This design was run with a modified .lib file in place of the original IHP SG13G2 PDK's. Gate delays, capacitances and power were changed (see the excerpt below), so these are not the results of the original IHP SG13G2. The PDK's .lef, .gds and wire RC files are unchanged.

$ cat config.mk
export PLATFORM = ihp-sg13g2
export DESIGN_NAME = crc_stream_engine
export DESIGN_NICKNAME = d
export VERILOG_FILES = /design/src/rtl/crc_stream_engine.sv
export SDC_FILE = /design/constraint.sdc
export NUM_CORES = 1
export LEC_CHECK = 0
export BUFFER_PORTS_ARGS = -buffer_cell sg13g2_buf_4
export CORE_MARGIN = 24
export CORE_UTILIZATION = 32
export DETAILED_ROUTE_END_ITERATION = 10
export HOLD_SLACK_MARGIN = 0.12
export LIB_FILES = /design/modified/sg13g2_stdcell_typ_1p20V_25C.lib
export PLACE_DENSITY = 0.59
export SLEW_MARGIN = 5
export SYNTH_ARGS = -nofsm -noshare
export SYNTH_HDL_FRONTEND = slang
export SYNTH_SLANG_ARGS = --single-unit
$ cat constraint.sdc
create_clock -name clk -period 1.45 [get_ports clk]
set_clock_uncertainty 0.2 [all_clocks]
set_input_delay 0.145 -clock clk [delete_from_list [all_inputs] [get_ports clk]]
set_output_delay 0.145 -clock clk [all_outputs]
set_load 0.005 [all_outputs]
$ cat src/rtl/crc_stream_engine.sv
// crc_stream_engine: streaming CRC-16 over DATA_W-bit beats with keep mask, abort and registered result.
// Define CRC_REFLECT_EN for reflected input bytes and reflected result.
module crc_stream_engine #(
  parameter int DATA_W = 8,
  parameter logic [15:0] POLY = 16'h1021,
  parameter logic [15:0] INIT = 16'hFFFF,
  parameter logic [15:0] XOROUT = 16'h0000
) (
  input  logic clk,
  input  logic rst,
  input  logic in_valid,
  output logic in_ready,
  input  logic [DATA_W-1:0] in_data,
  input  logic [DATA_W/8-1:0] in_keep,
  input  logic in_last,
  input  logic in_abort,
  output logic out_valid,
  input  logic out_ready,
  output logic [15:0] out_crc,
  output logic busy
);
  localparam int NB = DATA_W / 8;
  localparam logic [1:0] IDLE = 2'd0, ACCUM = 2'd1, DONE = 2'd2;
  logic [1:0] state;
  logic [15:0] crc, acc, fin;
  logic abort, take;
`ifdef CRC_REFLECT_EN
  function automatic logic [7:0] rin(input logic [7:0] b);
    return {<<{b}};
  endfunction
  function automatic logic [15:0] rout(input logic [15:0] c);
    return {<<{c}};
  endfunction
`else
  function automatic logic [7:0] rin(input logic [7:0] b);
    return b;
  endfunction
  function automatic logic [15:0] rout(input logic [15:0] c);
    return c;
  endfunction
`endif
  function automatic logic [15:0] fold(input logic [15:0] c0, input logic [7:0] b);
    logic [15:0] c;
    c = c0;
    for (int k = 7; k >= 0; k--) c = {c[14:0], 1'b0} ^ ((c[15] ^ b[k]) ? POLY : 16'h0000);
    return c;
  endfunction
  assign in_ready = !rst && state != DONE;
  assign busy = state != IDLE;
  assign abort = in_abort && state == ACCUM;
  assign take = in_valid && in_ready && !abort;
  // Keep is contiguous from the MSB byte, so each byte is gated by its own keep bit on the last beat.
  always_comb begin
    acc = (state == IDLE) ? INIT : crc;
    for (int i = 0; i < NB; i++)
      if (!in_last || in_keep[NB-1-i]) acc = fold(acc, rin(in_data[DATA_W-1-8*i -: 8]));
    fin = rout(acc) ^ XOROUT;
  end
  always_ff @(posedge clk) begin
    if (rst) begin
      state <= IDLE;
      crc <= INIT;
      out_valid <= 1'b0;
      out_crc <= 16'h0000;
    end else if (abort) begin
      state <= IDLE;
      crc <= INIT;
    end else if (take) begin
      crc <= acc;
      state <= in_last ? DONE : ACCUM;
      if (in_last) begin
        out_valid <= 1'b1;
        out_crc <= fin;
      end
    end else if (state == DONE && out_ready) begin
      state <= IDLE;
      out_valid <= 1'b0;
    end
  end
endmodule
$ cat ihp-sg13g2_excerpts/config.mk
# From ihp-sg13g2/config.mk (excerpt)
# A value set with ?= is a default, which the design's own settings replace.
export DONT_USE_CELLS += \
sg13g2_lgcp_1 \
sg13g2_sighold \
sg13g2_slgcp_1 \
sg13g2_dfrbp_2
export IO_PLACER_V ?= Metal2
export IO_PLACER_H ?= Metal3
export MIN_ROUTING_LAYER    ?= Metal2
export MAX_ROUTING_LAYER    ?= Metal5
$ cat ihp-sg13g2_excerpts/tech.lef
# From ihp-sg13g2/lef/sg13g2_tech.lef (excerpt)
LAYER Metal1
  TYPE ROUTING ;
  DIRECTION HORIZONTAL ;
  PITCH 0.42 ;
  WIDTH 0.16 ;
END Metal1
LAYER Metal2
  TYPE ROUTING ;
  DIRECTION VERTICAL ;
  PITCH 0.48 ;
  WIDTH 0.20 ;
END Metal2
LAYER Metal3
  TYPE ROUTING ;
  DIRECTION HORIZONTAL ;
  PITCH 0.42 ;
  WIDTH 0.20 ;
END Metal3
LAYER Metal4
  TYPE ROUTING ;
  DIRECTION VERTICAL ;
  PITCH 0.48 ;
  WIDTH 0.20 ;
END Metal4
LAYER Metal5
  TYPE ROUTING ;
  DIRECTION HORIZONTAL ;
  PITCH 0.42 ;
  WIDTH 0.20 ;
END Metal5
# From ihp-sg13g2/lef/sg13g2_stdcell.lef (excerpt)
SITE CoreSite
  CLASS CORE ;
  SIZE 0.48 BY 3.78 ;
END CoreSite
$ cat ihp-sg13g2_excerpts/setRC.tcl
# From ihp-sg13g2/setRC.tcl (excerpt)
# Resistance in kohm and capacitance in pF, per um of wire. Final timing uses extracted values instead.
set_layer_rc -layer Metal2 -resistance 2.53519E-03 -capacitance 1.69121E-04
set_layer_rc -layer Metal3 -resistance 1.54329E-03 -capacitance 1.82832E-04
set_layer_rc -layer Metal4 -resistance 6.31424E-04 -capacitance 1.66454E-04
set_layer_rc -layer Metal5 -resistance 6.84051E-04 -capacitance 8.57431E-05
set_wire_rc -signal -resistance 2.07259E-03 -capacitance 1.73072E-04
set_wire_rc -clock -resistance 2.48603E-03 -capacitance 1.44812E-04
$ cat ihp-sg13g2_excerpts/modified/cells.lib
/* modified .lib (not the original values) */
/* Excerpt of the modified library that the flow read. Cells: for some kinds of gate, the type with
   the most total area after synthesis of the first run. Some cells of the worst setup path after
   layout of the first run are included. Delay tables are given for some arcs of that path, cut to
   the rows and columns near its slews and loads. Of an arc's conditions, only those that set its
   delay on the path are kept. The other tables are samples, cut to their first index points.
   Everything else is left out. */
/* /design/modified/sg13g2_stdcell_typ_1p20V_25C.lib (modified) */
library (sg13g2_stdcell_typ_1p20V_25C) {
  delay_model : table_lookup;
  capacitive_load_unit (1,pf);
  leakage_power_unit : "1pW";
  time_unit : "1ns";
  voltage_unit : "1V";
  nom_voltage : 1.2;
  power_lut_template (POWER_7x7ds1) {
    variable_1 : input_transition_time;
    variable_2 : total_output_net_capacitance;
  }
  lu_table_template (TIMING_DELAY_7x7ds1) {
    variable_1 : input_net_transition;
    variable_2 : total_output_net_capacitance;
  }
  power_lut_template (passive_POWER_7x1ds1) {
    variable_1 : input_transition_time;
  }
  cell (sg13g2_a21oi_1) {
    area : 9.072;
    cell_leakage_power : 155.689;
    pin (Y) {
      direction : "output";
      function : "!((A1*A2)+B1)";
      timing () {
        related_pin : "A1";
        timing_sense : negative_unate;
        timing_type : combinational;
        cell_rise (TIMING_DELAY_7x7ds1) {
          index_1 ("0.0186, 0.0966, 0.174");
          index_2 ("0.001, 0.0234");
          values ( \
            "0.0286152, 0.109009", \
            "0.0443152, 0.128809", \
            "0.0529093, 0.145456" \
          );
        }
      }
    }
    pin (A1) {
      direction : "input";
      capacitance : 0.00229058;
      rise_capacitance : 0.0022693;
      fall_capacitance : 0.00231186;
    }
    pin (A2) {
      direction : "input";
      capacitance : 0.00231761;
      rise_capacitance : 0.00235282;
      fall_capacitance : 0.0022824;
    }
    pin (B1) {
      direction : "input";
      capacitance : 0.0021875;
      rise_capacitance : 0.00224109;
      fall_capacitance : 0.00213392;
    }
  }
  cell (sg13g2_and3_1) {
    area : 12.7008;
    cell_leakage_power : 98.2635;
    pin (X) {
      direction : "output";
      function : "(A*B*C)";
      timing () {
        related_pin : "A";
        timing_sense : positive_unate;
        timing_type : combinational;
        cell_rise (TIMING_DELAY_7x7ds1) {
          index_1 ("0.0186, 0.0966");
          index_2 ("0.001, 0.0234, 0.039");
          values ( \
            "0.0872034, 0.160543, 0.203187", \
            "0.118049, 0.191883, 0.234807" \
          );
        }
      }
    }
    pin (A) {
      direction : "input";
      capacitance : 0.00251036;
      rise_capacitance : 0.00250331;
      fall_capacitance : 0.0025174;
    }
    pin (B) {
      direction : "input";
      capacitance : 0.00248927;
      rise_capacitance : 0.00253096;
      fall_capacitance : 0.00244757;
    }
    pin (C) {
      direction : "input";
      capacitance : 0.00249726;
      rise_capacitance : 0.00255084;
      fall_capacitance : 0.00244367;
    }
  }
  cell (sg13g2_buf_1) {
    area : 7.2576;
    cell_leakage_power : 88.2536;
    pin (X) {
      direction : "output";
      function : "A";
    }
    pin (A) {
      direction : "input";
      capacitance : 0.00205968;
      rise_capacitance : 0.00208638;
      fall_capacitance : 0.00203299;
    }
  }
  cell (sg13g2_buf_4) {
    area : 14.5152;
    pin (X) {
      direction : "output";
      function : "A";
      timing () {
        related_pin : "A";
        timing_sense : positive_unate;
        timing_type : combinational;
        cell_rise (TIMING_DELAY_7x7ds1) {
          index_1 ("0.0186, 0.0966");
          index_2 ("0.001, 0.0936");
          values ( \
            "0.0545643, 0.112783", \
            "0.0866727, 0.145803" \
          );
        }
      }
    }
    pin (A) {
      direction : "input";
      capacitance : 0.00336896;
      rise_capacitance : 0.00351187;
      fall_capacitance : 0.00322605;
    }
  }
  cell (sg13g2_dfrbpq_1) {
    area : 48.9888;
    cell_leakage_power : 479.885;
    pin (Q) {
      direction : "output";
      function : "IQ";
      timing () {
        related_pin : "CLK";
        timing_sense : non_unate;
        timing_type : rising_edge;
        cell_rise (TIMING_DELAY_7x7ds1) {
          index_1 ("0.0186, 0.0966");
          index_2 ("0.001, 0.0234");
          values ( \
            "0.15006, 0.212694", \
            "0.186128, 0.249314" \
          );
        }
      }
    }
    pin (CLK) {
      direction : "input";
      capacitance : 0.00235423;
      rise_capacitance : 0.00252395;
      fall_capacitance : 0.00215622;
      internal_power () {
        rise_power (passive_POWER_7x1ds1) {
          index_1 ("0.0186, 0.0966");
          values ( \
            "0.0134771, 0.0130058" \
          );
        }
      }
    }
    pin (D) {
      direction : "input";
      capacitance : 0.00120668;
      rise_capacitance : 0.0011981;
      fall_capacitance : 0.00121526;
    }
    pin (RESET_B) {
      direction : "input";
      capacitance : 0.00432366;
      rise_capacitance : 0.0043321;
      fall_capacitance : 0.00431662;
    }
    ff (IQ,IQN) {
      clear : "RESET_B'";
      clocked_on : "CLK";
      next_state : "D";
    }
  }
  cell (sg13g2_dlygate4sd3_1) {
    area : 16.3296;
    pin (X) {
      direction : "output";
      function : "A";
      timing () {
        related_pin : "A";
        timing_sense : positive_unate;
        timing_type : combinational;
        cell_rise (TIMING_DELAY_7x7ds1) {
          index_1 ("0.0186, 0.0966");
          index_2 ("0.001, 0.0234, 0.039");
          values ( \
            "0.265689, 0.325675, 0.360204", \
            "0.296965, 0.35698, 0.391447" \
          );
        }
      }
    }
    pin (A) {
      direction : "input";
      capacitance : 0.00136659;
      rise_capacitance : 0.00134968;
      fall_capacitance : 0.00138352;
    }
  }
  cell (sg13g2_inv_1) {
    area : 5.4432;
    cell_leakage_power : 40.9521;
    pin (Y) {
      direction : "output";
      function : "!(A)";
      timing () {
        related_pin : "A";
        timing_sense : negative_unate;
        timing_type : combinational;
        cell_rise (TIMING_DELAY_7x7ds1) {
          index_1 ("0.0186, 0.0966, 0.174");
          index_2 ("0.001, 0.0234, 0.039");
          values ( \
            "0.0176856, 0.0730113, 0.110198", \
            "0.0342567, 0.109546, 0.148214", \
            "0.042535, 0.138486, 0.181664" \
          );
        }
      }
    }
    pin (A) {
      direction : "input";
      capacitance : 0.00306817;
      rise_capacitance : 0.00312354;
      fall_capacitance : 0.00301281;
    }
  }
  cell (sg13g2_mux2_1) {
    area : 18.144;
    cell_leakage_power : 320.241;
    pin (X) {
      direction : "output";
      function : "(!S*A0)+(S*A1)";
      timing () {
        related_pin : "A0";
        timing_sense : positive_unate;
        timing_type : combinational;
        cell_rise (TIMING_DELAY_7x7ds1) {
          index_1 ("0.0186, 0.0966, 0.174");
          index_2 ("0.001, 0.0234");
          values ( \
            "0.0489904, 0.092782", \
            "0.0710123, 0.11501", \
            "0.0859981, 0.13055" \
          );
        }
      }
    }
    pin (A0) {
      direction : "input";
      capacitance : 0.00255811;
      rise_capacitance : 0.00259717;
      fall_capacitance : 0.00251903;
    }
    pin (A1) {
      direction : "input";
      capacitance : 0.00265384;
      rise_capacitance : 0.00269275;
      fall_capacitance : 0.00261493;
    }
    pin (S) {
      direction : "input";
      capacitance : 0.00464629;
      rise_capacitance : 0.00468886;
      fall_capacitance : 0.00460371;
    }
  }
  cell (sg13g2_nand2_1) {
    area : 7.2576;
    cell_leakage_power : 58.4968;
    pin (Y) {
      direction : "output";
      function : "!(A*B)";
      timing () {
        related_pin : "A";
        timing_sense : negative_unate;
        timing_type : combinational;
        cell_rise (TIMING_DELAY_7x7ds1) {
          index_1 ("0.0186, 0.0966");
          index_2 ("0.001, 0.0234, 0.039");
          values ( \
            "0.0168113, 0.0642766, 0.096271", \
            "0.0323421, 0.0958396, 0.128975" \
          );
        }
      }
    }
    pin (A) {
      direction : "input";
      capacitance : 0.00274163;
      rise_capacitance : 0.00278126;
      fall_capacitance : 0.00270201;
    }
    pin (B) {
      direction : "input";
      capacitance : 0.00282921;
      rise_capacitance : 0.00294123;
      fall_capacitance : 0.00271719;
    }
  }
  cell (sg13g2_nor2_1) {
    area : 7.2576;
    cell_leakage_power : 67.168;
    pin (Y) {
      direction : "output";
      function : "!(A+B)";
      timing () {
        related_pin : "A";
        timing_sense : negative_unate;
        timing_type : combinational;
        cell_rise (TIMING_DELAY_7x7ds1) {
          index_1 ("0.0186, 0.0966");
          index_2 ("0.001, 0.0234, 0.039");
          values ( \
            "0.0343973, 0.141792, 0.215411", \
            "0.0538007, 0.167313, 0.241179" \
          );
        }
      }
      internal_power () {
        related_pin : "B";
        rise_power (POWER_7x7ds1) {
          index_1 ("0.0186, 0.0966, 0.174");
          index_2 ("0.001, 0.0234, 0.039");
          values ( \
            "0.00242614, 0.00287993, 0.00288265", \
            "0.00233554, 0.00260482, 0.0026434", \
            "0.0025029, 0.0025808, 0.00260147" \
          );
        }
      }
    }
    pin (A) {
      direction : "input";
      capacitance : 0.00297987;
      rise_capacitance : 0.00295194;
      fall_capacitance : 0.0030078;
    }
    pin (B) {
      direction : "input";
      capacitance : 0.00286068;
      rise_capacitance : 0.00293291;
      fall_capacitance : 0.00278843;
    }
  }
  cell (sg13g2_o21ai_1) {
    area : 9.072;
    cell_leakage_power : 94.98;
    pin (Y) {
      direction : "output";
      function : "!((A1+A2)*B1)";
      timing () {
        related_pin : "A2";
        timing_sense : negative_unate;
        timing_type : combinational;
        cell_rise (TIMING_DELAY_7x7ds1) {
          index_1 ("0.0966, 0.174");
          index_2 ("0.001, 0.0234");
          values ( \
            "0.0922923, 0.264592", \
            "0.113969, 0.301135" \
          );
        }
        cell_fall (TIMING_DELAY_7x7ds1) {
          index_1 ("0.0186, 0.0966");
          index_2 ("0.001, 0.0234");
          values ( \
            "0.0412885, 0.140357", \
            "0.0656939, 0.177178" \
          );
        }
      }
    }
    pin (A1) {
      direction : "input";
      capacitance : 0.00357384;
      rise_capacitance : 0.00367203;
      fall_capacitance : 0.00347566;
    }
    pin (A2) {
      direction : "input";
      capacitance : 0.00354104;
      rise_capacitance : 0.00373919;
      fall_capacitance : 0.00334288;
    }
    pin (B1) {
      direction : "input";
      capacitance : 0.00340221;
      rise_capacitance : 0.0034976;
      fall_capacitance : 0.00330682;
    }
  }
  cell (sg13g2_or3_1) {
    area : 12.7008;
    cell_leakage_power : 149.965;
    pin (X) {
      direction : "output";
      function : "(A+B+C)";
      timing () {
        related_pin : "A";
        timing_sense : positive_unate;
        timing_type : combinational;
        cell_rise (TIMING_DELAY_7x7ds1) {
          index_1 ("0.0186, 0.0966");
          index_2 ("0.001, 0.0234");
          values ( \
            "0.0561641, 0.115011", \
            "0.0917345, 0.150925" \
          );
        }
      }
    }
    pin (A) {
      direction : "input";
      capacitance : 0.0020235;
      rise_capacitance : 0.00203175;
      fall_capacitance : 0.00201525;
    }
    pin (B) {
      direction : "input";
      capacitance : 0.00197155;
      rise_capacitance : 0.00200022;
      fall_capacitance : 0.00194289;
    }
    pin (C) {
      direction : "input";
      capacitance : 0.0018744;
      rise_capacitance : 0.00194952;
      fall_capacitance : 0.00179929;
    }
  }
  cell (sg13g2_tiehi) {
    area : 7.2576;
    cell_leakage_power : 51.0982;
    pin (L_HI) {
      direction : "output";
      function : "1";
    }
  }
  cell (sg13g2_xnor2_1) {
    area : 14.5152;
    cell_leakage_power : 175.29;
    pin (Y) {
      direction : "output";
      function : "!(A^B)";
      timing () {
        related_pin : "A";
        timing_sense : non_unate;
        timing_type : combinational;
        cell_rise (TIMING_DELAY_7x7ds1) {
          index_1 ("0.0186, 0.0966, 0.174");
          index_2 ("0.001, 0.0234, 0.039");
          values ( \
            "0.0489565, 0.167773, 0.248712", \
            "0.073744, 0.196725, 0.277991", \
            "0.0891425, 0.22173, 0.303699" \
          );
        }
      }
      internal_power () {
        related_pin : "B";
        rise_power (POWER_7x7ds1) {
          index_1 ("0.0186, 0.0966");
          index_2 ("0.001, 0.0234");
          values ( \
            "0.00930695, 0.00926827", \
            "0.00891244, 0.00909689" \
          );
        }
      }
    }
    pin (A) {
      direction : "input";
      capacitance : 0.00421634;
      rise_capacitance : 0.00424124;
      fall_capacitance : 0.00419145;
    }
    pin (B) {
      direction : "input";
      capacitance : 0.00381623;
      rise_capacitance : 0.00383221;
      fall_capacitance : 0.00380026;
    }
  }
  cell (sg13g2_xor2_1) {
    area : 14.5152;
    pin (X) {
      direction : "output";
      function : "(A^B)";
      timing () {
        related_pin : "B";
        timing_sense : positive_unate;
        timing_type : combinational;
        when : "!A";
        cell_rise (TIMING_DELAY_7x7ds1) {
          index_1 ("0.174, 0.3294");
          index_2 ("0.001, 0.0234");
          values ( \
            "0.114721, 0.232384", \
            "0.143014, 0.260965" \
          );
        }
      }
    }
    pin (A) {
      direction : "input";
      capacitance : 0.00430895;
      rise_capacitance : 0.00436024;
      fall_capacitance : 0.00425766;
    }
    pin (B) {
      direction : "input";
      capacitance : 0.00385171;
      rise_capacitance : 0.00391258;
      fall_capacitance : 0.00379084;
    }
  }
}
# results with the modified .lib
# Use of the excerpt's cells after synthesis of the first run
synth_cells_by_type:
  columns: ["cell", "count", "area_um2"]
  rows:
  - ["dfrbpq_1", 35, 1714.6]
  - ["xnor2_1", 26, 377.4]
  - ["nor2_1", 36, 261.3]
  - ["a21oi_1", 26, 235.9]
  - ["o21ai_1", 24, 217.7]
  - ["nand2_1", 29, 210.5]
  - ["xor2_1", 6, 87.1]
  - ["buf_1", 11, 79.8]
  - ["inv_1", 10, 54.4]
  - ["or3_1", 2, 25.4]
  - ["mux2_1", 1, 18.1]
  - ["buf_4", 1, 14.5]
  - ["and3_1", 1, 12.7]
  - ["tiehi", 1, 7.3]
  - ["types not in the excerpt (16)", 55, 589.6]
  - ["total", 264, 3906.3]

# Worst setup path after layout of the first run, arc by arc
# Loads are pin plus wire capacitance. Wire resistance can move a delay away from a plain table lookup.
layout_launch:
  path_kind: "input-to-reg"
  port_arrival_ns: 0.1450
layout_path_arcs:
  columns: ["cell", "pins", "edges", "input_wire_delay_ns", "input_transition_ns", "fanout", "load_pF", "cell_delay_ns", "out_arrival_ns"]
  rows:
  - ["dlygate4sd3_1", "A -> X", "rise -> rise", 0.0000, 0.0000, 1, 0.0042, 0.2669, 0.4119]
  - ["buf_4", "A -> X", "rise -> rise", 0.0000, 0.0299, 3, 0.0178, 0.0697, 0.4817]
  - ["xnor2_1", "A -> Y", "rise -> rise", 0.0002, 0.0266, 1, 0.0113, 0.1062, 0.5880]
  - ["xnor2_1", "A -> Y", "rise -> rise", 0.0002, 0.1065, 5, 0.0252, 0.2094, 0.7976]
  - ["xor2_1", "B -> X", "rise -> rise", 0.0001, 0.2074, 1, 0.0052, 0.1426, 0.9404]
  - ["o21ai_1", "A2 -> Y", "rise -> fall", 0.0000, 0.0699, 2, 0.0139, 0.1192, 1.0596]
  - ["o21ai_1", "A2 -> Y", "fall -> rise", 0.0000, 0.1089, 1, 0.0042, 0.1208, 1.1804]
layout_path_end:
  t_arrival_ns: 1.1805
  required_ns: 1.2857
  setup_slack_ns: 0.1052

# results with the modified .lib
==> results.txt, run 1 <==
Metal3 Usage GRT - 8.05%
initial antenna violation count - 0
Clock Sinks - 35
CP arrival - 1.18 ns
Final HPWL DP - 6.87 mm
core region area - 11700 sq um
ANT cells - 0
I/O pin cnt - 34
post-synthesis instance area - 3910 sq um
Routed WL per cell - 23.5 um
Metal4 usage in global routing - 0%
yosys warns - 1
Slew headroom - 89.1%
buffers added on ports - 33
max-fanout violation count - 0
DR vias - 2158
Synth Flop Type - dfrbpq_1
minimum clock period - 1.34 ns
final net count - 393
Tcrit/Tclk final - 92.7%
share of cells above drive strength 1 - 13.4%
Post-Route WL - 8.94 mm
largest net degree at the start of global routing - 9
postcts setup bufs - 0
die height - 158 um
actual slew at the worst max-slew pin - 0.272 ns
Row Count - 28
total track usage - 4.91%
Worst setup SP type - input port
cell count after synthesis - 264
CP Class - in -> reg
Pre-Repair DR Iteration Count - 4
Yosys reg bits - 35
PwrDens - 483 nW/um^2
Finished Cell Area - 5300 sq um
drt initial violations - 123
DR DRC count - 0
antenna-violating nets left - 0
area grow syn2layout - 35.6%
status - completed
Max Freq - 744 MHz
Placement Cell Area - 4660 sq um
RSZ-0062 raised after global routing - false
CTS tree - built
width of the chip - 158 um
CP Data Required Time - 1.29 ns
CTS max path bufs - 2
Worst-path clk slew - 0.03 ns
setup TNS - 0 ns
vias per cell - 5.66
global route overflow - 0
GP Congestion - 0.462
Max Cap Viol - 0
maximum vdd drop - 6.95 mV
die area - 25100 sq um
first-pass GRT wire length - 14.0 mm
H-tree Lvls - 3
crit end category - flip-flop
setup violators final - 0
Fin. Hold Viols - 0
vias in the first global route - 2224
Cell variety after synth - 30
starting density of the core - 33.4%
Post-CTS Resized - 0
hold crit path type - reg -> reg
P_leak - 375 nW
total CTS buffers - 9
TAP cells - 0
GR Util Metal2 - 12.0%
post-synthesis sequential area ratio - 43.9%
Synth Area per Inst - 14.8 sq um
CP Max Fanout - 5
pins over their slew limit - 0
Root Driver - buf_4
worst skew pair latency - 0.17 ns
grt peak-use layer - Metal2
[cells in the mapped netlist (2+ instances only)]
master     n  area share (%)
a22oi_1    3            0.83
o21ai_1   24             5.6
nor3_1    11             2.6
nand2b_1   6             1.4
nor2b_1    6             1.4
nand2_1   29             5.4
a21o_1     2            0.65
nand3_1    5             1.2
dfrbpq_1  35              44
nor2_1    36             6.7
inv_1     10             1.4
nor4_1     6             1.7
a21oi_1   26             6.0
a221oi_1   5             1.9
buf_1     11             2.0
nand3b_1   3            0.98
or3_1      2            0.65
xor2_1     6             2.2
nand2_2    2            0.56
xnor2_1   26             9.7
[per-stage QoR]
step | hold WS (ns) | setup WS (ns) | std cells | total power [W] | utilization [%]
floorplan | 0.0371 | 0.364 | 298 | 0.00187 | -
global placement | 0.0409 | 0.193 | 339 | 0.00199 | 39.9
detailed placement | 0.0429 | 0.207 | 339 | 0.00199 | 39.9
CTS | 0.125 | 0.130 | 381 | 0.00257 | 45.3
global route | 0.149 | 0.0533 | 381 | 0.00267 | 45.3
finish | 0.122 | 0.105 | 381 | 0.00256 | 45.3
[metal layers]
layer | vias to the layer above | routed length (um)
Metal5 | - | 0
Metal1 | 1110 | -
Metal3 | 41 | 4230
Metal4 | 0 | 195
Metal2 | 1007 | 4510
[path summary, 6_finish.rpt]
check / start / endpoint / slack [ns] / cells past startpoint
setup / recovery: in_data[6] / crc[7] / 0.11 / 7
hold / removal: out_crc[0] / out_crc[0] / 0.12 / 3
setup reg to reg: state[0] / crc[7] / 0.17 / 6
hold reg to reg: out_crc[0] / out_crc[0] / 0.12 / 3
[state kept, by name, indices dropped and copies added (netlist names)]
register and cells:
out_valid 1, out_crc 16, crc 16, state 2
[cell type report]
type	instances	area, sq um
Tie cell	35	254
Sequential cell	35	1710
Timing Repair Buffer	83	1100
Multi-Input combinational cell	204	2000
Inverter	10	54.4
Fill cell	733	6390
Clock buffer	14	176
[cell families (layout without fill, tap and decap cells)]
logic type / count (synthesis) / count (layout) / share of synthesized area, %
other cells: 1 / 35 / 0.186
buf+inv: 24 / 107 / 4.64
simple gates: 111 / 111 / 24.0
xor+xnor: 32 / 32 / 11.9
compound gates: 60 / 60 / 15.0
mux: 1 / 1 / 0.464
flops: 35 / 35 / 43.9
[where the power goes]
group | switching, W | internal [W]
registers | 0.0000290 | 0.00162
logic | 0.000188 | 0.000200
clock network | 0.000225 | 0.000299
total | 0.000442 | 0.00212
[what timing repair did]
action	4_1_cts	5_1_grt
hold buffers	28	0
setup endpoints to repair	0	0
hold endpoints to repair	29	0
[cells in the final DEF (no fill, tap or decap)]
cell type	n
dfrbpq_1	35
xor2_1	6
nor3_1	11
nand2_2	2
inv_1	10
a221oi_1	5
mux2_1	1
or4_1	1
nor2b_2	1
nor2_1	36
nand2_1	29
nand3b_1	3
o21ai_1	24
nand3_1	5
and3_1	1
a22oi_1	3
nor2_2	1
and2_1	1
dlygate4sd3_1	28
buf_2	5
buf_1	22
xnor2_1	26
nand2b_1	6
tiehi	35
or3_1	2
nor2b_1	6
buf_4	42
nor4_1	6
a21o_1	2
a21oi_1	26
[critical path, stage by stage]
cell	delay, ns
dlygate4sd3_1	0.27
buf_4	0.07
xnor2_1	0.11
xnor2_1	0.21
xor2_1	0.14
o21ai_1	0.12
o21ai_1	0.12
Power figures use the tool's default switching activity.
==> inputs of run 2 (changes only) <==
--- a/config.mk
+++ b/config.mk
@@ -6,12 +6,14 @@
 export NUM_CORES = 1
 export LEC_CHECK = 0
 export BUFFER_PORTS_ARGS = -buffer_cell sg13g2_buf_4
+export CELL_PAD_IN_SITES_DETAIL_PLACEMENT = 1
+export CELL_PAD_IN_SITES_GLOBAL_PLACEMENT = 2
 export CORE_MARGIN = 24
 export CORE_UTILIZATION = 32
 export DETAILED_ROUTE_END_ITERATION = 10
 export HOLD_SLACK_MARGIN = 0.12
 export LIB_FILES = /design/modified/sg13g2_stdcell_typ_1p20V_25C.lib
-export PLACE_DENSITY = 0.59
+export PLACE_DENSITY = 0.81
 export SLEW_MARGIN = 5
 export SYNTH_ARGS = -nofsm -noshare
 export SYNTH_HDL_FRONTEND = slang
==> constraint.sdc (replaced) <==
create_clock -name clk -period 1.6 [get_ports clk]
set_clock_uncertainty 0.2 [all_clocks]
set_input_delay 0.16 -clock clk [delete_from_list [all_inputs] [get_ports clk]]
set_output_delay 0.16 -clock clk [all_outputs]
set_load 0.005 [all_outputs]
# results with the modified .lib
==> run 2 against run 1 <==
Effect of this change:
- final area is essentially flat
- highest routed layer is now Metal5
- critical path depth grew 2
- first-iteration DRC count shrank 32%
- critical endpoint is now out_crc[12]
- combinational power shrank 9.0%
- sequential cell count is the same
- clock-buffer cell count is the same
- global-route usage grew 0.48 points
- total power shrank 9.3%
- non-clock buffer count shrank 2
- largest power group unchanged
- cell count shrank 0.52%
- sequential power shrank 9.7%
==> results.txt, run 2 (same netlist as run 1, synthesis figures left out) <==
Placed Cells incl. Taps - 336 (-0.88%)
first-pass GRT wire length - 15.6 mm (+12%)
die area - 25100 sq um (unchanged)
RSZ-0062 raised after global routing - false
global route overflow - 0 (unchanged)
actual slew at the worst max-slew pin - 0.294 ns (+0.0216 ns)
FF-to-FF Start - state[0]
Post-Route WL - 9.59 mm (+7.3%)
drt initial violations - 84 (-32%)
final net count - 391 (-0.51%)
Worst setup SP type - input port
CP Data Required Time - 1.44 ns (+0.15 ns)
Max Freq - 668 MHz
Tcrit/Tclk final - 93.6%
PwrDens - 438 nW/um^2 (-9.3%)
commonest non-fill, non-tap cell in the layout - buf_4
most frequent cells in the layout - buf_4, nor2_1, dfrbpq_1, tiehi
Pre-Repair DR Iteration Count - 4 (unchanged)
CP Class - in -> reg
non-filler cells, final - 379 (-0.52%)
DR vias - 2147 (-0.51%)
Routed WL per cell - 25.3 um (+7.9%)
biggest regs - crc (16), out_crc (16), state (2)
worst skew pair latency - 0.16 ns (about the same)
CTS max path bufs - 2 (unchanged)
H-tree Lvls - 3 (unchanged)
max-fanout violation count - 0 (unchanged)
Slew headroom - 88.3% (-0.86 points)
CP arrival - 1.34 ns (+0.16 ns)
CTS tree - built
Worst-path clk slew - 0.03 ns (about the same)
maximum vdd drop - 7.11 mV (+2.3%)
Clock Sinks - 35 (unchanged)
setup violators final - 0 (unchanged)
starting density of the core - 33.4% (unchanged)
vias per cell - 5.66 (about the same)
crit end category - flip-flop
Final Power - 0.00232 W (-9.3%)
buffers added on ports - 33 (unchanged)
minimum clock period - 1.50 ns
hold path start - crc[7]
total track usage - 5.40% (+0.48 points)
Root Driver - buf_4
Row Count - 28 (unchanged)
Final HPWL DP - 7.40 mm (+7.6%)
Fin Hold WS - 0.116 ns (-0.00579 ns)
CP Max Fanout - 7 (+2)
largest net degree at the start of global routing - 9 (unchanged)
total CTS buffers - 9 (unchanged)
GP Congestion - 0.463 (+0.17%)
share of cells above drive strength 1 - 14.0% (+0.60 points)
Max Cap Viol - 0 (unchanged)
width of the chip - 158 um (unchanged)
Fin. Hold Viols - 0 (unchanged)
CP Launch Point - in_abort
setup TNS - 0 ns (unchanged)
pins over their slew limit - 0 (unchanged)
P_leak - 347 nW (-7.4%)
antenna-violating nets left - 0 (unchanged)
vias in the first global route - 2331 (+4.8%)
FILL cells - 847 (+16%)
status - completed
area grow syn2layout - 35.5% (about the same)
hold crit path type - reg -> reg
die height - 158 um (unchanged)
DR DRC count - 0 (unchanged)
postcts setup bufs - 0 (unchanged)
post-layout util - 45.3% (about the same)
ANT cells - 0 (unchanged)
core region area - 11700 sq um (unchanged)
TAP cells - 0 (unchanged)
I/O pin cnt - 34 (unchanged)
initial antenna violation count - 0 (unchanged)
[run 2: changes by cell type in the layout (fill, tap and decap cells not counted), sizes merged]
cell,change
dlygate4sd3,+1
buf,-3
[run 2: metal layers]
metal	vias up	routed length, um	track usage, %
Metal5	-	12	0
Metal4	2	201	0
Metal3	37	4230	8.43
Metal2	998	5150	13.7
Metal1	1110	-	-
[run 2: where the power goes]
part           internal (W)  switching [W]
combinational      0.000181       0.000172
sequential          0.00147      0.0000277
clock              0.000271       0.000202
total               0.00192       0.000401
[run 2: area by class of cell]
cell class,instances,area [sq um],area share (%)
Sequential cell,35,1710,32.4
Multi-Input combinational cell,204,2000,37.8
Inverter,10,54.4,1.03
Tie cell,35,254,4.80
Timing Repair Buffer,81,1090,20.6
Clock buffer,14,176,3.32
[run 2: what timing repair did]
action,CTS,global route
setup endpoints to repair,0,1
resized for setup,0,1
hold buffers,29,0
endpoints found under the hold margin,28,0
[run 2: critical path, cell delays in order]
cell	delay [ns]
dlygate4sd3_1	0.27
buf_4	0.06
nand3b_1	0.12
and3_2	0.16
nand2_2	0.06
buf_1	0.11
nand3b_1	0.07
dlygate4sd3_1	0.30
o21ai_1	0.04
[run 2: stage by stage]
stage	instance area (sq um)	setup WS, ns
floorplan	4150	0.514
global route	5290	0.0169
global placement	4640	0.266
detailed placement	4640	0.235
finish	5290	0.102
CTS	5290	0.107
[run 2: worst paths after layout]
| kind | to | slack (ns) | cells after the start |
|---|---|---|---|
| max reg2reg | out_crc[1] | 0.13 | 8 |
| max | out_crc[12] | 0.10 | 9 |
| min reg2reg | crc[7] | 0.12 | 2 |
| min | crc[7] | 0.12 | 2 |
==> inputs of run 3 (changes only) <==
--- a/config.mk
+++ b/config.mk
@@ -8,6 +8,7 @@
 export BUFFER_PORTS_ARGS = -buffer_cell sg13g2_buf_4
 export CELL_PAD_IN_SITES_DETAIL_PLACEMENT = 1
 export CELL_PAD_IN_SITES_GLOBAL_PLACEMENT = 2
+export CORE_ASPECT_RATIO = 2
 export CORE_MARGIN = 24
 export CORE_UTILIZATION = 32
 export DETAILED_ROUTE_END_ITERATION = 10
# results with the modified .lib
==> run 3 against run 2 <==
Effect of this change:
- sequential share of layout area is 0.81 points lower
- first-iteration DRC count rose by 110%
- global-route usage grew 0.073 points
- non-clock buffer count up 3
- fmax decreased by 2.3%
- final area rose by 2.6%
- hold slack about the same
- sequential cell count did not move
- combinational power barely moved
- critical path depth stayed put
==> results.txt, run 3 (same netlist as run 1, synthesis figures left out) <==
status - completed
CP Max Fanout - 8 (+1)
CTS max path bufs - 2 (unchanged)
core region area - 11800 sq um (+0.62%)
DR vias - 2107 (-1.9%)
postcts setup bufs - 0 (unchanged)
CP Class - in -> reg
Final HPWL DP - 7.57 mm (+2.3%)
vias per cell - 5.52 (-2.6%)
final net count - 394 (+0.77%)
H-tree Lvls - 3 (unchanged)
maximum vdd drop - 5.24 mV (-26%)
Sw Ratio - 16.9% (-0.35 points)
commonest non-fill, non-tap cell in the layout - nor2_1
actual slew at the worst max-slew pin - 0.277 ns (-0.0172 ns)
Slew headroom - 89.0% (+0.68 points)
antenna-violating nets left - 0 (unchanged)
first-pass GRT wire length - 15.0 mm (-4.1%)
P_leak - 345 nW (-0.54%)
GP Congestion - 0.496 (+7.2%)
Max Cap Viol - 0 (unchanged)
Max Freq - 652 MHz (-2.3%)
vias in the first global route - 2196 (-5.8%)
Multi-input gate area - 2000 sq um (about the same)
I/O pin cnt - 34 (unchanged)
Int Pwr - 0.00214 W (+11%)
crit end category - flip-flop
Sequential Power Share - 58.1% (-6.3 points)
share of cells above drive strength 1 - 14.7% (+0.68 points)
die area - 25800 sq um (+2.6%)
Worst-path clk slew - 0.02 ns (about the same)
Fin. Hold Viols - 0 (unchanged)
minimum clock period - 1.53 ns (+0.0353 ns)
most frequent cells in the layout - nor2_1, dfrbpq_1, tiehi
drt initial violations - 177 (+110%)
FILL cells - 852 (+0.59%)
largest net degree at the start of global routing - 9 (unchanged)
Net Switching - 0.000437 W (+8.8%)
CTS tree - built
DR DRC count - 0 (unchanged)
biggest regs - crc (16), out_crc (16), state (2)
starting density of the core - 33.2% (-0.21 points)
ANT cells - 0 (unchanged)
non-filler cells, final - 382 (+0.79%)
Root Driver - buf_8
slowest CP cell - dlygate4sd3_1
total CTS buffers - 9 (unchanged)
hold crit path type - reg -> reg
RSZ-0062 raised after global routing - false
initial antenna violation count - 0 (unchanged)
cell breakdown of the critical path - dlygate4sd3_1, buf_4, nor2b_2, and3_2, nand2_2, buf_1, nand2_1, a21oi_1, dlygate4sd3_1
Combinational Power Share - 13.8% (-1.4 points)
Clock power frac - 28.1% (+7.7 points)
setup violators final - 0 (unchanged)
register area - 1710 sq um (unchanged)
PwrDens - 474 nW/um^2 (+8.2%)
pins over their slew limit - 0 (unchanged)
Pre-Repair DR Iteration Count - 4 (unchanged)
Tcrit/Tclk final - 95.8% (+2.2 points)
Post-Route WL - 9.73 mm (+1.4%)
buffers added on ports - 33 (unchanged)
setup TNS - 0 ns (unchanged)
max-fanout violation count - 0 (unchanged)
Routed WL per cell - 25.5 um (+0.61%)
CP arrival - 1.35 ns (about the same)
area grow syn2layout - 39.0%
Row Count - 40 (+43%)
width of the chip - 126 um (-20%)
global route overflow - 0 (unchanged)
Clock Sinks - 35 (unchanged)
worst skew pair latency - 0.13 ns (-0.03 ns)
TAP cells - 0 (unchanged)
die height - 204 um (+29%)
Largest stage delay, worst path - 0.29 ns (about the same)
crit-path most repeated cell - dlygate4sd3_1
Placed Cells incl. Taps - 336 (unchanged)
total track usage - 5.47% (+0.073 points)
Worst setup SP type - input port
CP Data Required Time - 1.41 ns (-0.03 ns)
run 3: cell types whose count changed in the layout (fill, tap and decap cells not counted), sizes merged:
cell | before | now
dlygate4sd3 | 29 | 32
run 3: path summary, 6_finish.rpt:
check / to / start / slack, ns / cells past startpoint
max reg2reg: out_crc[2] / state[0] / 0.10 / 8
min: crc[9] / crc[9] / 0.12 / 2
min reg2reg: crc[9] / crc[9] / 0.12 / 2
max: out_crc[10] / rst / 0.07 / 9
run 3: layout make-up:
cell class	instances	area share, %
Multi-Input combinational cell	204	36.9
Sequential cell	35	31.6
Timing Repair Buffer	84	21.0
Clock buffer	14	4.74
Tie cell	35	4.68
Inverter	10	1.04
run 3: per-stage QoR:
stage | power (W) | utilization, % | area (sq um) | hold WS, ns | worst slack [ns]
finish | 0.00258 | 46.2 | 5430 | 0.116 | 0.0668
global route | 0.00267 | 46.2 | 5430 | 0.143 | 0.0186
CTS | 0.00259 | 46.0 | 5410 | 0.122 | 0.0504
detailed placement | 0.00181 | 39.5 | 4650 | 0.0428 | 0.291
global placement | 0.00181 | 39.5 | 4650 | 0.0410 | 0.295
floorplan | 0.00169 | - | 4150 | 0.0371 | 0.514
run 3: timing repair:
action	in CTS	in global routing
hold buffers	31	1
endpoints found under the setup margin	0	4
resized for setup	0	3
hold endpoints to repair	23	4
run 3: layer usage:
| layer | share of wire, % | track usage [%] | wire length, um | up-vias |
|---|---|---|---|---|
| Metal5 | 0 | 0 | 0 | - |
| Metal4 | 1.6 | 0 | 154 | 0 |
| Metal3 | 38 | 6.78 | 3700 | 21 |
| Metal2 | 60 | 16.2 | 5870 | 971 |
| Metal1 | - | - | - | 1115 |
run 3: critical path: cells and delay by family:
| kind | cells | cell delay, ns |
|---|---|---|
| AO/OA/AOI/OAI | 1 | 0.04 |
| buffers and inverters | 4 | 0.76 |
| AND/OR/NAND/NOR | 4 | 0.38 |
run 3: power by group through the flow:
| stage | registers, W | clock network [W] | logic [W] |
|---|---|---|---|
| CTS | 0.00150 | 0.000738 | 0.000354 |
| global placement | 0.00151 | 0 | 0.000300 |
| finish | 0.00150 | 0.000723 | 0.000356 |
| floorplan | 0.00150 | 0 | 0.000195 |
| global route | 0.00150 | 0.000775 | 0.000393 |
| detailed placement | 0.00151 | 0 | 0.000303 |
